[src/rtl/demux_1to2_stream.sv]
// Registered 1-to-2 stream demultiplexer: routes each accepted input word
// to branch 0 or branch 1 (per-word sel) through a one-entry output slot
// per branch, and counts words delivered on each branch.
module demux_1to2_stream #(
  parameter int unsigned W     = 2,
  parameter int unsigned CNT_W = 8
) (
  input  logic             clk,
  input  logic             rst,
  input  logic [W-1:0]     A,
  input  logic             sel,
  input  logic             a_valid,
  output logic             a_ready,
  output logic [W-1:0]     Y0,
  output logic             y0_valid,
  input  logic             y0_ready,
  output logic [W-1:0]     Y1,
  output logic             y1_valid,
  input  logic             y1_ready,
  output logic [CNT_W-1:0] cnt0,
  output logic [CNT_W-1:0] cnt1
);

  logic [W-1:0]     y0_q, y0_d, y1_q, y1_d;
  logic             y0_valid_q, y0_valid_d, y1_valid_q, y1_valid_d;
  logic [CNT_W-1:0] cnt0_q, cnt0_d, cnt1_q, cnt1_d;

  logic free0, free1, acc0, acc1, dlv0, dlv1;

  // Slot availability, input handshake and per-branch accept/deliver events
  always_comb begin
    free0   = ~y0_valid_q | y0_ready;
    free1   = ~y1_valid_q | y1_ready;
    // Only the selected slot gates the input; a stalled branch blocks both.
    a_ready = sel ? free1 : free0;
    acc0    = a_valid & a_ready & ~sel;
    acc1    = a_valid & a_ready & sel;
    dlv0    = y0_valid_q & y0_ready;
    dlv1    = y1_valid_q & y1_ready;
  end

  // Next-state for both slots and delivery counters
  always_comb begin
    y0_d       = y0_q;
    y1_d       = y1_q;
    y0_valid_d = y0_valid_q;
    y1_valid_d = y1_valid_q;
    cnt0_d     = cnt0_q + CNT_W'(dlv0);
    cnt1_d     = cnt1_q + CNT_W'(dlv1);
    // A refill in the delivery cycle keeps the slot full with the new word.
    if (acc0) begin
      y0_d       = A;
      y0_valid_d = 1'b1;
    end else if (dlv0) begin
      y0_valid_d = 1'b0;
    end
    if (acc1) begin
      y1_d       = A;
      y1_valid_d = 1'b1;
    end else if (dlv1) begin
      y1_valid_d = 1'b0;
    end
  end

  // State registers; reset discards pending words and clears counters
  always_ff @(posedge clk or posedge rst) begin
    if (rst) begin
      y0_q       <= '0;
      y1_q       <= '0;
      y0_valid_q <= 1'b0;
      y1_valid_q <= 1'b0;
      cnt0_q     <= '0;
      cnt1_q     <= '0;
    end else begin
      y0_q       <= y0_d;
      y1_q       <= y1_d;
      y0_valid_q <= y0_valid_d;
      y1_valid_q <= y1_valid_d;
      cnt0_q     <= cnt0_d;
      cnt1_q     <= cnt1_d;
    end
  end

  // Output drive from the registered state
  always_comb begin
    Y0       = y0_q;
    Y1       = y1_q;
    y0_valid = y0_valid_q;
    y1_valid = y1_valid_q;
    cnt0     = cnt0_q;
    cnt1     = cnt1_q;
  end

endmodule

[config.mk]
export PLATFORM = asap7
export DESIGN_NAME = demux_1to2_stream
export DESIGN_NICKNAME = d
export VERILOG_FILES = /design/src/rtl/demux_1to2_stream.sv
export SDC_FILE = /design/constraint.sdc
export NUM_CORES = 1
export LEC_CHECK = 0
export BUFFER_PORTS_ARGS = -buffer_cell BUFx2_ASAP7_75t_R
export CORE_MARGIN = 2
export CORE_UTILIZATION = 30
export CORNER = TC
export CTS_CLUSTER_SIZE = 20
export DETAILED_ROUTE_END_ITERATION = 10
export PLACE_DENSITY = 0.6
export SYNTH_ARGS = -nofsm -noshare
export SYNTH_HDL_FRONTEND = slang
export SYNTH_SLANG_ARGS = --single-unit
[constraint.sdc]
# times in ps, capacitances in fF
create_clock -name clk -period 290 [get_ports clk]
set_input_delay 58 -clock clk [delete_from_list [all_inputs] [get_ports clk]]
set_output_delay 58 -clock clk [all_outputs]
set_load 3 [all_outputs]
Word level (Yosys, flattened, before mapping)
Cells that the tools add are included.

cells by class
  add/sub/neg operators = 2
  multiplexer cells = 5
  bitwise gates (word level) = 10
  reduce and logical (&&, ||, !) cells = 2

operators with widths
  operator           number
  $add 8x1->8        2
  $and 1x1->1        5
  $mux 1             5
  $reduce_bool 2->1  2
  $not 1->1          3
  $or 1x1->1         2

word-level totals
  flip-flop bits (word level) = 22
  bits of input ports = 8
  output and inout port bits = 23
  word-level logic and storage cells = 25

Depth between registers and ports, before layout
Gate-level depths: netlist of the first run.

  depth after elaboration = 6
  mapped depth = 4
  mapped depth without buffers = 4

Worst setup path before layout of the first run
Ideal clock, no wire load.

  path kind = register to register
  start = reg y1_valid_q (netlist: y1_valid)
  end = reg cnt1_q[7] (netlist: cnt1[7])
  setup time = 27.8 ps
  arrival time = 197.1 ps
  data required time = 262.2 ps
  setup slack = 65.1 ps
  stages on the path, launching flop included = 4
  buffers on the path = 0
  clock period less this slack = 224.9 ps
  cell sequence = DFFASRHQNx1 > OR5x1 > OR5x1 > XNOR2x1

between the ends
  cells in the longest elaborated chain, start to end = 2

ends and longest elaborated chain
  what                    line  source
  start, declared         25    logic y0_valid_q, y0_valid_d, y1_valid_q, y1_valid_d;
  start signal, assigned  78    y1_valid_q <= y1_valid_d;
  $and 1x1->1             39    dlv1 = y1_valid_q & y1_ready;
  $add 8x1->8             49    cnt1_d = cnt1_q + CNT_W'(dlv1);
  via cnt1_d[7]           26    logic [CNT_W-1:0] cnt0_q, cnt0_d, cnt1_q, cnt1_d;
  end signal, assigned    80    cnt1_q <= cnt1_d;
  end, declared           26

The timed path passes the listed nets, and every way through them passes these cells.
A chain may end at the register's enable or synchronous reset.

Final worst setup path of the first run
  start = reg y1_valid_q (netlist: y1_valid)
  end = out a_ready

between the ends
  cells in the longest elaborated chain, start to end = 3

ends and longest elaborated chain
  what           line  source
  $not 1->1      33    free1 = ~y1_valid_q | y1_ready;
  $or 1x1->1     33
  $mux 1         35    a_ready = sel ? free1 : free0;
  end, declared  13    output logic a_ready,

No other way between the ends.

==> results_dict.tcl, run 1 <==
set metrics [dict create \
    drv_slew 0 \
    synth_largest_area_cell "DFFASRHQNx1" \
    synth_top_area_share_pct 55.4 \
    crit_path_cell_trace "NOR2x1 > AND2x2 > AOI21x1 > BUFx2" \
    m3_length_um 128 \
    rsz0062_at_grt "false" \
    critPathArrivalTime_ps 212 \
    synth.area.top_cells "DFFASRHQNx1, XNOR2x2, INVx1" \
    avgSynthCellArea_um2 0.154 \
    final_hold_viol_count 0 \
    synthArstFlopShare_pct 100 \
    min_period_ps 270 \
    fin_skew_ps 3.84 \
    vdd_drop_max_uv 2680 \
    routedWlPerCell_um 1.42 \
    root_buffer "BUFx2" \
    route.m4.wl_um 34 \
    clock_path_buffers 2 \
    critPathKind "flop to primary output" \
    whs_path_depth 2 \
    synthFlopType "DFFASRHQNx1" \
    pin_count 31 \
    core_um2 47.4 \
    ctsHoldBuffers 0 \
    gp_congestion 0.510 \
    cts_resized 0 \
    worstSetupStartpointType "flop" \
    die_h_um 11.1 \
    ys_ff_latch 22 \
    r2r_cells 3 \
    port_buffers 30 \
    p_leak_nw 11.4 \
    cpMaxStageDelayCell "DFFASRHQNx1" \
    ys_seq_area_share_pct 55.4 \
    dieArea_um2 123 \
    clock_sinks 22 \
    wirelength_um 289 \
    hold_path.class "primary input to flop" \
    die_x_um 11.1 \
    netlist_area_um2 15.0 \
    status "completed" \
    path_clk_slew_ps 38 \
    final_cells 203 \
    nNetsFinal 162 \
    htree_levels 1 \
    crit_path_end_kind "primary output" \
    drtAntennaViolNets 0 \
    syn_inst 98 \
    drive_gt1_share_pct 34.6 \
    netlist_top_cells_count "INVx1, DFFASRHQNx1, XNOR2x2" \
    clk_latency_ps 48 \
    cap_violations 0 \
    vias_per_cell 4.87 \
    grtUsageTotal_pct 2.92 \
    cp_slowest_stage_delay_ps 76 \
    area_delta_synth_final_pct 32.9 \
    synth.most_common_cell "INVx1" \
    grt_max_degree 23 \
    cts_tree "built" \
    drt_first_pass_iters 4 \
    worst_slew_pin_slew_ps 185 \
    power_density_nw_per_um2 19500 \
    drc 0 \
    grt_pass1_vias 1003 \
    period_share_pct 93.0 \
    start_util_pct 31.8 \
    rows 25 \
    crit_buf_inv 1 \
    vias 989 \
    ys_types 17 \
    finalPower_w 0.000390 \
    drt-initial-drc-count 5 \
    critPathMaxFanout 4 \
    holdWs_ps 25.2 \
    wl_m2_um 109 \
    dp_cells 199 \
    utilization_pct 42.2 \
    cp.required_ps 232 \
    dp_hpwl_um 245 \
    post-cts-setup-buffers 0 \
    cp_num_cells 4 \
    crit_family "flip-flops" \
    diodes 0 \
    setup_viol 0 \
    cts_buffers 3 \
    slew_headroom_pct 42.1 \
    setup_tns_ps 0 \
    grt_pass1_wl_um 467 \
    yosysWarnings 1 \
    grt.overflow.total 0 \
    max_freq_mhz 3710 \
]
-- cell usage in the layout, fill, tap and decap left out, types with 2 or more instances in the layout --
master / n
AND2x2: 4
AO21x1: 4
BUFx2: 33
DFFASRHQNx1: 22
INVx1: 26
NAND2x1: 4
NOR2x1: 4
OA21x2: 4
OR3x1: 6
OR4x1: 2
OR5x1: 4
TIEHIx1: 22
XNOR2x1: 4
XNOR2x2: 9
-- final timing paths --
check                                             to  slack (ps)                  from
worst max register to register     cnt1[7]$_DFF_PP0_          61  y1_valid$_DFFE_PP0P_
worst max-delay path                         a_ready          20  y1_valid$_DFFE_PP0P_
max in group asynchronous          Y0[0]$_DFFE_PP0P_         206                   rst
min in group asynchronous          cnt1[6]$_DFF_PP0_          51                   rst
worst min-delay path            y1_valid$_DFFE_PP0P_          25               a_valid
worst min register to register     cnt0[7]$_DFF_PP0_          64     cnt0[7]$_DFF_PP0_
-- sequential cells by signal, summed over array words and instances, names as in the netlist --
signal and count:
Y0 2, Y1 2, cnt0 8, cnt1 8, y0_valid 1, y1_valid 1
-- layer usage --
layer / GRT usage [%] / part of all wire, %
M2: 5.46 / 38
M5: 1.31 / 5.9
M7: 0 / 0
M3: 5.54 / 44
M4: 2.09 / 12
M6: 0 / 0
-- metrics by stage --
stage / area, um2 / setup slack [ps]
detailed placement: 19.6 / 43.6
global route: 20.0 / 13.6
CTS: 20.0 / 18.2
finish: 20.0 / 20.3
floorplan: 16.0 / 65.1
global placement: 19.6 / 47.2
-- logic make-up (layout without fill, tap and decap cells) --
| group | count (synthesis) | count (layout) | share of synthesized area, % |
|---|---|---|---|
| DFF | 22 | 22 | 55.4 |
| AOI/OAI and AO/OA | 10 | 10 | 6.59 |
| other | 1 | 22 | 0.291 |
| and+or+nand+nor | 25 | 25 | 15.5 |
| buffers and inverters | 27 | 61 | 7.95 |
| xor gates and xnor gates | 13 | 13 | 14.2 |
-- final cells by class --
class / instances / area [um2]
fillers: 257 / 27.4
multi-input cells: 48 / 5.47
flip-flops and latches: 22 / 8.34
repair buffers: 30 / 2.19
tie cells: 22 / 0.962
clock buffers: 4 / 0.394
inverters: 27 / 1.20
well taps: 50 / 1.46
-- where the power goes --
part           switching [W]  internal, W  total [W]
sequential         0.0000319     0.000139   0.000170
clock              0.0000270    0.0000223  0.0000493
combinational      0.0000896    0.0000809   0.000170
total               0.000149     0.000242   0.000390
Note: power is estimated with default switching activity, not from simulation.
==> inputs of run 2 (changes only) <==
--- a/config.mk
+++ b/config.mk
@@ -5,13 +5,14 @@
 export SDC_FILE = /design/constraint.sdc
 export NUM_CORES = 1
 export LEC_CHECK = 0
+export ABC_AREA = 1
 export BUFFER_PORTS_ARGS = -buffer_cell BUFx2_ASAP7_75t_R
 export CORE_MARGIN = 2
 export CORE_UTILIZATION = 30
 export CORNER = TC
 export CTS_CLUSTER_SIZE = 20
 export DETAILED_ROUTE_END_ITERATION = 10
-export PLACE_DENSITY = 0.6
+export PLACE_DENSITY = 0.59
 export SYNTH_ARGS = -nofsm -noshare
 export SYNTH_HDL_FRONTEND = slang
 export SYNTH_SLANG_ARGS = --single-unit
==> results_dict.tcl, run 2 <==
set metrics [dict create \
    status "completed" \
    worst_slew_pin_slew_ps 182 \
    root_buffer "BUFx2" \
    ys_seq_area_share_pct 47.4 \
    worstReg2RegStart "y1_valid$_DFFE_PP0P_" \
    clk_latency_ps 47 \
    grtUsageTotal_pct 2.85 \
    synth.most_common_cell "INVx1" \
    dieArea_um2 136 \
    cts_resized 0 \
    setup_viol 0 \
    min_period_ps 266 \
    die_x_um 11.7 \
    final_cells 230 \
    syn_inst 122 \
    drv_slew 0 \
    grt_pass1_vias 1032 \
    cts_tree "built" \
    critPathMaxFanout 4 \
    worstSetupStartpointType "flop" \
    holdWs_ps 29.3 \
    rows 27 \
    rsz0062_at_grt "false" \
    r2r_slack_ps 88 \
    vias_per_cell 4.73 \
    p_leak_nw 13.1 \
    synth_top_area_share_pct 47.4 \
    nFillCells 320 \
    ctsHoldBuffers 0 \
    period_share_pct 91.6 \
    vias 1089 \
    final_common_cell "BUFx2" \
    critPathKind "flop to primary output" \
    r2r_end "cnt1[5]$_DFF_PP0_" \
    dp_hpwl_um 253 \
    drive_gt1_share_pct 29.5 \
    vdd_drop_max_uv 2310 \
    netlist_top_cells_count "INVx1, DFFASRHQNx1, NAND2x1, NOR2x1, XOR2x2" \
    cts_buffers 3 \
    slew_headroom_pct 43.2 \
    synth.area.top_cells "DFFASRHQNx1, XOR2x2, INVx1" \
    grt_max_degree 23 \
    pin_count 31 \
    post-cts-setup-buffers 0 \
    drc 0 \
    whs_path_depth 2 \
    drtAntennaViolNets 0 \
    ys_types 18 \
    avgSynthCellArea_um2 0.144 \
    routedWlPerCell_um 1.28 \
    synthFlopType "DFFASRHQNx1" \
    setup_tns_ps 0 \
    crit_path_end_kind "primary output" \
    grt_pass1_wl_um 494 \
    r2r_cells 4 \
    finalPower_w 0.000359 \
    drt-initial-drc-count 16 \
    dp_cells 227 \
    hold_path.class "primary input to flop" \
    power_density_nw_per_um2 16000 \
    dpl_cell_area_um2 22.3 \
    nNetsFinal 186 \
    wirelength_um 295 \
    port_buffers 30 \
    path_clk_slew_ps 33 \
    ys_ff_latch 22 \
    htree_levels 1 \
    cp.required_ps 232 \
    mostFrequentLayoutCells "BUFx2, INVx1, DFFASRHQNx1, TIEHIx1" \
    synthArstFlopShare_pct 100 \
    cap_violations 0 \
    grt.overflow.total 0 \
    gp_congestion 0.509 \
    netlist_area_um2 17.6 \
    clock_path_buffers 2 \
    synth_largest_area_cell "DFFASRHQNx1" \
    clock_sinks 22 \
    area_delta_synth_final_pct 27.9 \
    fin_area_um2 22.5 \
    drt_first_pass_iters 2 \
    core_um2 55.1 \
    start_util_pct 31.9 \
    max_freq_mhz 3760 \
    fin_skew_ps 4.68 \
    die_h_um 11.7 \
    critPathArrivalTime_ps 208 \
    diodes 0 \
    min_to "y0_valid$_DFFE_PP0P_" \
    yosysWarnings 1 \
    final_hold_viol_count 0 \
    holdCritStartpoint "a_valid" \
]
[run 2: cell count changes after synthesis, sizes merged, moves of 6 or more]
cell / delta
NOR2: +12
INV: +6
NAND3: +6
OAI21: +7
XOR2: +10
XNOR2: -13
NAND2: +10
[run 2: area by class of cell]
cell class	count	area [um2]	share of cell area, %
flip-flops and latches	22	8.34	37.1
multi-input cells	66	7.65	34.0
repair buffers	30	2.19	9.73
well taps	54	1.57	7.00
inverters	33	1.55	6.87
tie cells	22	0.962	4.28
clock buffers	3	0.219	0.973
[run 2: worst max-delay path: stages (launching register included)]
cell         delay (ps)
DFFASRHQNx1          84
INVx4                18
AO21x1               23
OAI21x1              11
BUFx2                24
[run 2: report_power, final]
part            total, W  leakage (nW)  switching [W]  internal [W]
combinational   0.000175          9.18       0.000101     0.0000739
sequential      0.000149          3.71      0.0000286      0.000120
clock          0.0000359         0.205      0.0000250     0.0000109
total           0.000359          13.1       0.000154      0.000205
[run 2: kinds of logic after synthesis]
group,share of synthesized area [%]
AND/OR/NAND/NOR,25.6
flip-flops,47.4
other,0.249
buffers and inverters,8.79
AO/OA/AOI/OAI,8.79
XOR/XNOR,9.12
[run 2: per-stage QoR]
step | setup WS (ps) | util (%)
final | 24.3 | 40.8
after global routing | 13.6 | 40.8
after CTS | 21.6 | 40.8
after detailed placement | 74.0 | 40.4
after global placement | 73.8 | 40.4
after floorplan | 94.6 | -
[run 2: worst max-delay path by stage]
stage / from / to / slack (ps) / cells after the start
4_1_cts: y1_valid$_DFFE_PP0P_ / a_ready / 22 / 4
3_3_place_gp: y1_ready / a_ready / 74 / 5
3_5_place_dp: y1_ready / a_ready / 74 / 5
6_report: y1_valid$_DFFE_PP0P_ / a_ready / 24 / 4
5_1_grt: y1_valid$_DFFE_PP0P_ / a_ready / 14 / 4
2_1_floorplan: y1_valid$_DFFE_PP0P_ / cnt1[5]$_DFF_PP0_ / 95 / 4
[run 2: metal layers]
metal	vias up	wire, um	track usage (%)
M7	-	0	0
M6	0	0	0
M5	0	9	0.754
M4	20	33	2.08
M3	51	129	4.96
M2	577	123	6.25
M1	441	-	-
==> inputs of run 3 (changes only) <==
==> config.mk (replaced) <==
export PLATFORM = asap7
export DESIGN_NAME = demux_1to2_stream
export DESIGN_NICKNAME = d
export VERILOG_FILES = /design/src/rtl/demux_1to2_stream.sv
export SDC_FILE = /design/constraint.sdc
export NUM_CORES = 1
export LEC_CHECK = 0
export ABC_AREA = 0
export BUFFER_PORTS_ARGS = -buffer_cell BUFx4_ASAP7_75t_R
export CORE_MARGIN = 2
export CORE_UTILIZATION = 30
export CORNER = TC
export CTS_CLUSTER_SIZE = 20
export DETAILED_ROUTE_END_ITERATION = 10
export PLACE_DENSITY = 0.6
export SYNTH_ARGS = -nofsm -noshare
export SYNTH_HDL_FRONTEND = slang
export SYNTH_SLANG_ARGS = --single-unit
==> results_dict.tcl, run 3 (synthesis results as in run 1) <==
set metrics [dict create \
    status "completed" \
    switching_share_pct 36.6 \
    drt-initial-drc-count 33 \
    start_util_pct 31.8 \
    clk_latency_ps 47 \
    hold_path.class "primary input to flop" \
    grt.overflow.total 0 \
    fin_skew_ps 1.60 \
    drc 0 \
    r2r_end "cnt1[7]$_DFF_PP0_" \
    drv_slew 0 \
    cpMaxStageDelayCell "DFFASRHQNx1" \
    drive_gt1_share_pct 34.2 \
    r2r_cells 3 \
    crit_path_end_kind "primary output" \
    grt_pass1_vias 983 \
    cp_slowest_stage_delay_ps 74 \
    port_buffers 30 \
    r2r_slack_ps 63 \
    mostFrequentLayoutCells "BUFx4, INVx1, DFFASRHQNx1, TIEHIx1, XNOR2x2" \
    max_freq_mhz 3710 \
    worstReg2RegStart "y1_valid$_DFFE_PP0P_" \
    holdCritStartpoint "a_valid" \
    vias_per_cell 4.91 \
    worst_slew_pin_slew_ps 185 \
    nFillCells 261 \
    utilization_pct 43.7 \
    cts_buffers 3 \
    cts_resized 0 \
    p_leak_nw 12.8 \
    crit_path_cell_trace "NOR2x1 > AND2x2 > AOI21x1 > BUFx4" \
    ctsHoldBuffers 0 \
    dp_hpwl_um 237 \
    power_frac_seq_pct 42.6 \
    fin_area_um2 20.7 \
    cts_tree "built" \
    die_h_um 11.1 \
    cap_violations 0 \
    gp_congestion 0.513 \
    die_x_um 11.1 \
    power_density_nw_per_um2 19300 \
    whs_path_depth 2 \
    core_um2 47.4 \
    clock_sinks 22 \
    dieArea_um2 123 \
    clock_path_buffers 2 \
    slew_headroom_pct 42.0 \
    holdWs_ps 34.5 \
    p_comb_share_pct 48.5 \
    nNetsFinal 162 \
    critPathArrivalTime_ps 212 \
    critPathMaxFanout 4 \
    min_to "y0_valid$_DFFE_PP0P_" \
    pin_count 31 \
    setup_tns_ps 0 \
    diodes 0 \
    routedWlPerCell_um 1.39 \
    rows 25 \
    period_share_pct 93.0 \
    p_int_w 0.000254 \
    final_common_cell "BUFx4" \
    path_clk_slew_ps 37 \
    crit_buf_inv 1 \
    crit_family "flip-flops" \
    post-cts-setup-buffers 0 \
    grtUsageTotal_pct 2.83 \
    clkPwrFrac_pct 8.9 \
    area_delta_synth_final_pct 37.6 \
    htree_levels 1 \
    final_hold_viol_count 0 \
    grt_pass1_wl_um 451 \
    critPathKind "flop to primary output" \
    drt_first_pass_iters 2 \
    grt_max_degree 23 \
    finalPower_w 0.000400 \
    drtAntennaViolNets 0 \
    root_buffer "BUFx2" \
    p_switching_w 0.000146 \
    cp.required_ps 232 \
    dpl_cell_area_um2 20.5 \
    min_period_ps 270 \
    rsz0062_at_grt "false" \
    vdd_drop_max_uv 2750 \
    wirelength_um 280 \
    worstSetupStartpointType "flop" \
    setup_viol 0 \
    vias 992 \
]
run 3: cell types whose count changed in the layout (fill, tap and decap cells not counted), moves of 3 or more:
cell,change
OR5x1,+4
NAND3x1,-5
NOR2x1,-10
OR3x1,+4
XNOR2x1,+4
INVx1,-3
NAND2x1,-10
BUFx2,-30
OA21x2,+4
XNOR2x2,+9
XOR2x2,-10
BUFx4,+30
OAI21x1,-7
run 3: how the worst max path moves through the flow:
| stage | from | to | slack, ps | cells after the start |
|---|---|---|---|---|
| final | y1_valid$_DFFE_PP0P_ | a_ready | 20 | 4 |
| after global placement | y0_ready | cnt0[7]$_DFF_PP0_ | 44 | 5 |
| after floorplan | y1_valid$_DFFE_PP0P_ | cnt1[7]$_DFF_PP0_ | 65 | 3 |
| after CTS | y1_valid$_DFFE_PP0P_ | a_ready | 19 | 4 |
| after global routing | y1_valid$_DFFE_PP0P_ | a_ready | 10 | 4 |
| after detailed placement | y0_ready | cnt0[7]$_DFF_PP0_ | 42 | 5 |
run 3: metal layers:
metal	vias to the layer above	GRT usage [%]	routed length, um
M7	-	0	0
M6	0	0	0
M5	0	0.805	8
M4	16	1.96	29
M3	49	5.17	126
M2	549	5.95	115
M1	378	-	-
run 3: final cells by class:
class,count,area [um2],area share [%]
tie cells,22,0.962,4.65
inverters,27,1.20,5.77
well taps,50,1.46,7.04
repair buffers,30,3.06,14.8
multi-input cells,48,5.47,26.4
clock buffers,3,0.219,1.06
flip-flops and latches,22,8.34,40.3
run 3: through the flow:
step                      cells  setup WS [ps]
after floorplan             119           65.1
after global placement      199           44.2
after detailed placement    199           42.0
after CTS                   202           19.0
after global routing        202           9.81
final                       202           20.3
run 3: power by group through the flow:
stage	clock, W	combinational, W	sequential (W)
5_1_grt	0.0000396	0.000204	0.000173
2_1_floorplan	0	0.000122	0.000169
4_1_cts	0.0000368	0.000198	0.000171
6_report	0.0000358	0.000194	0.000170
3_3_place_gp	0	0.000196	0.000173
3_5_place_dp	0	0.000198	0.000174
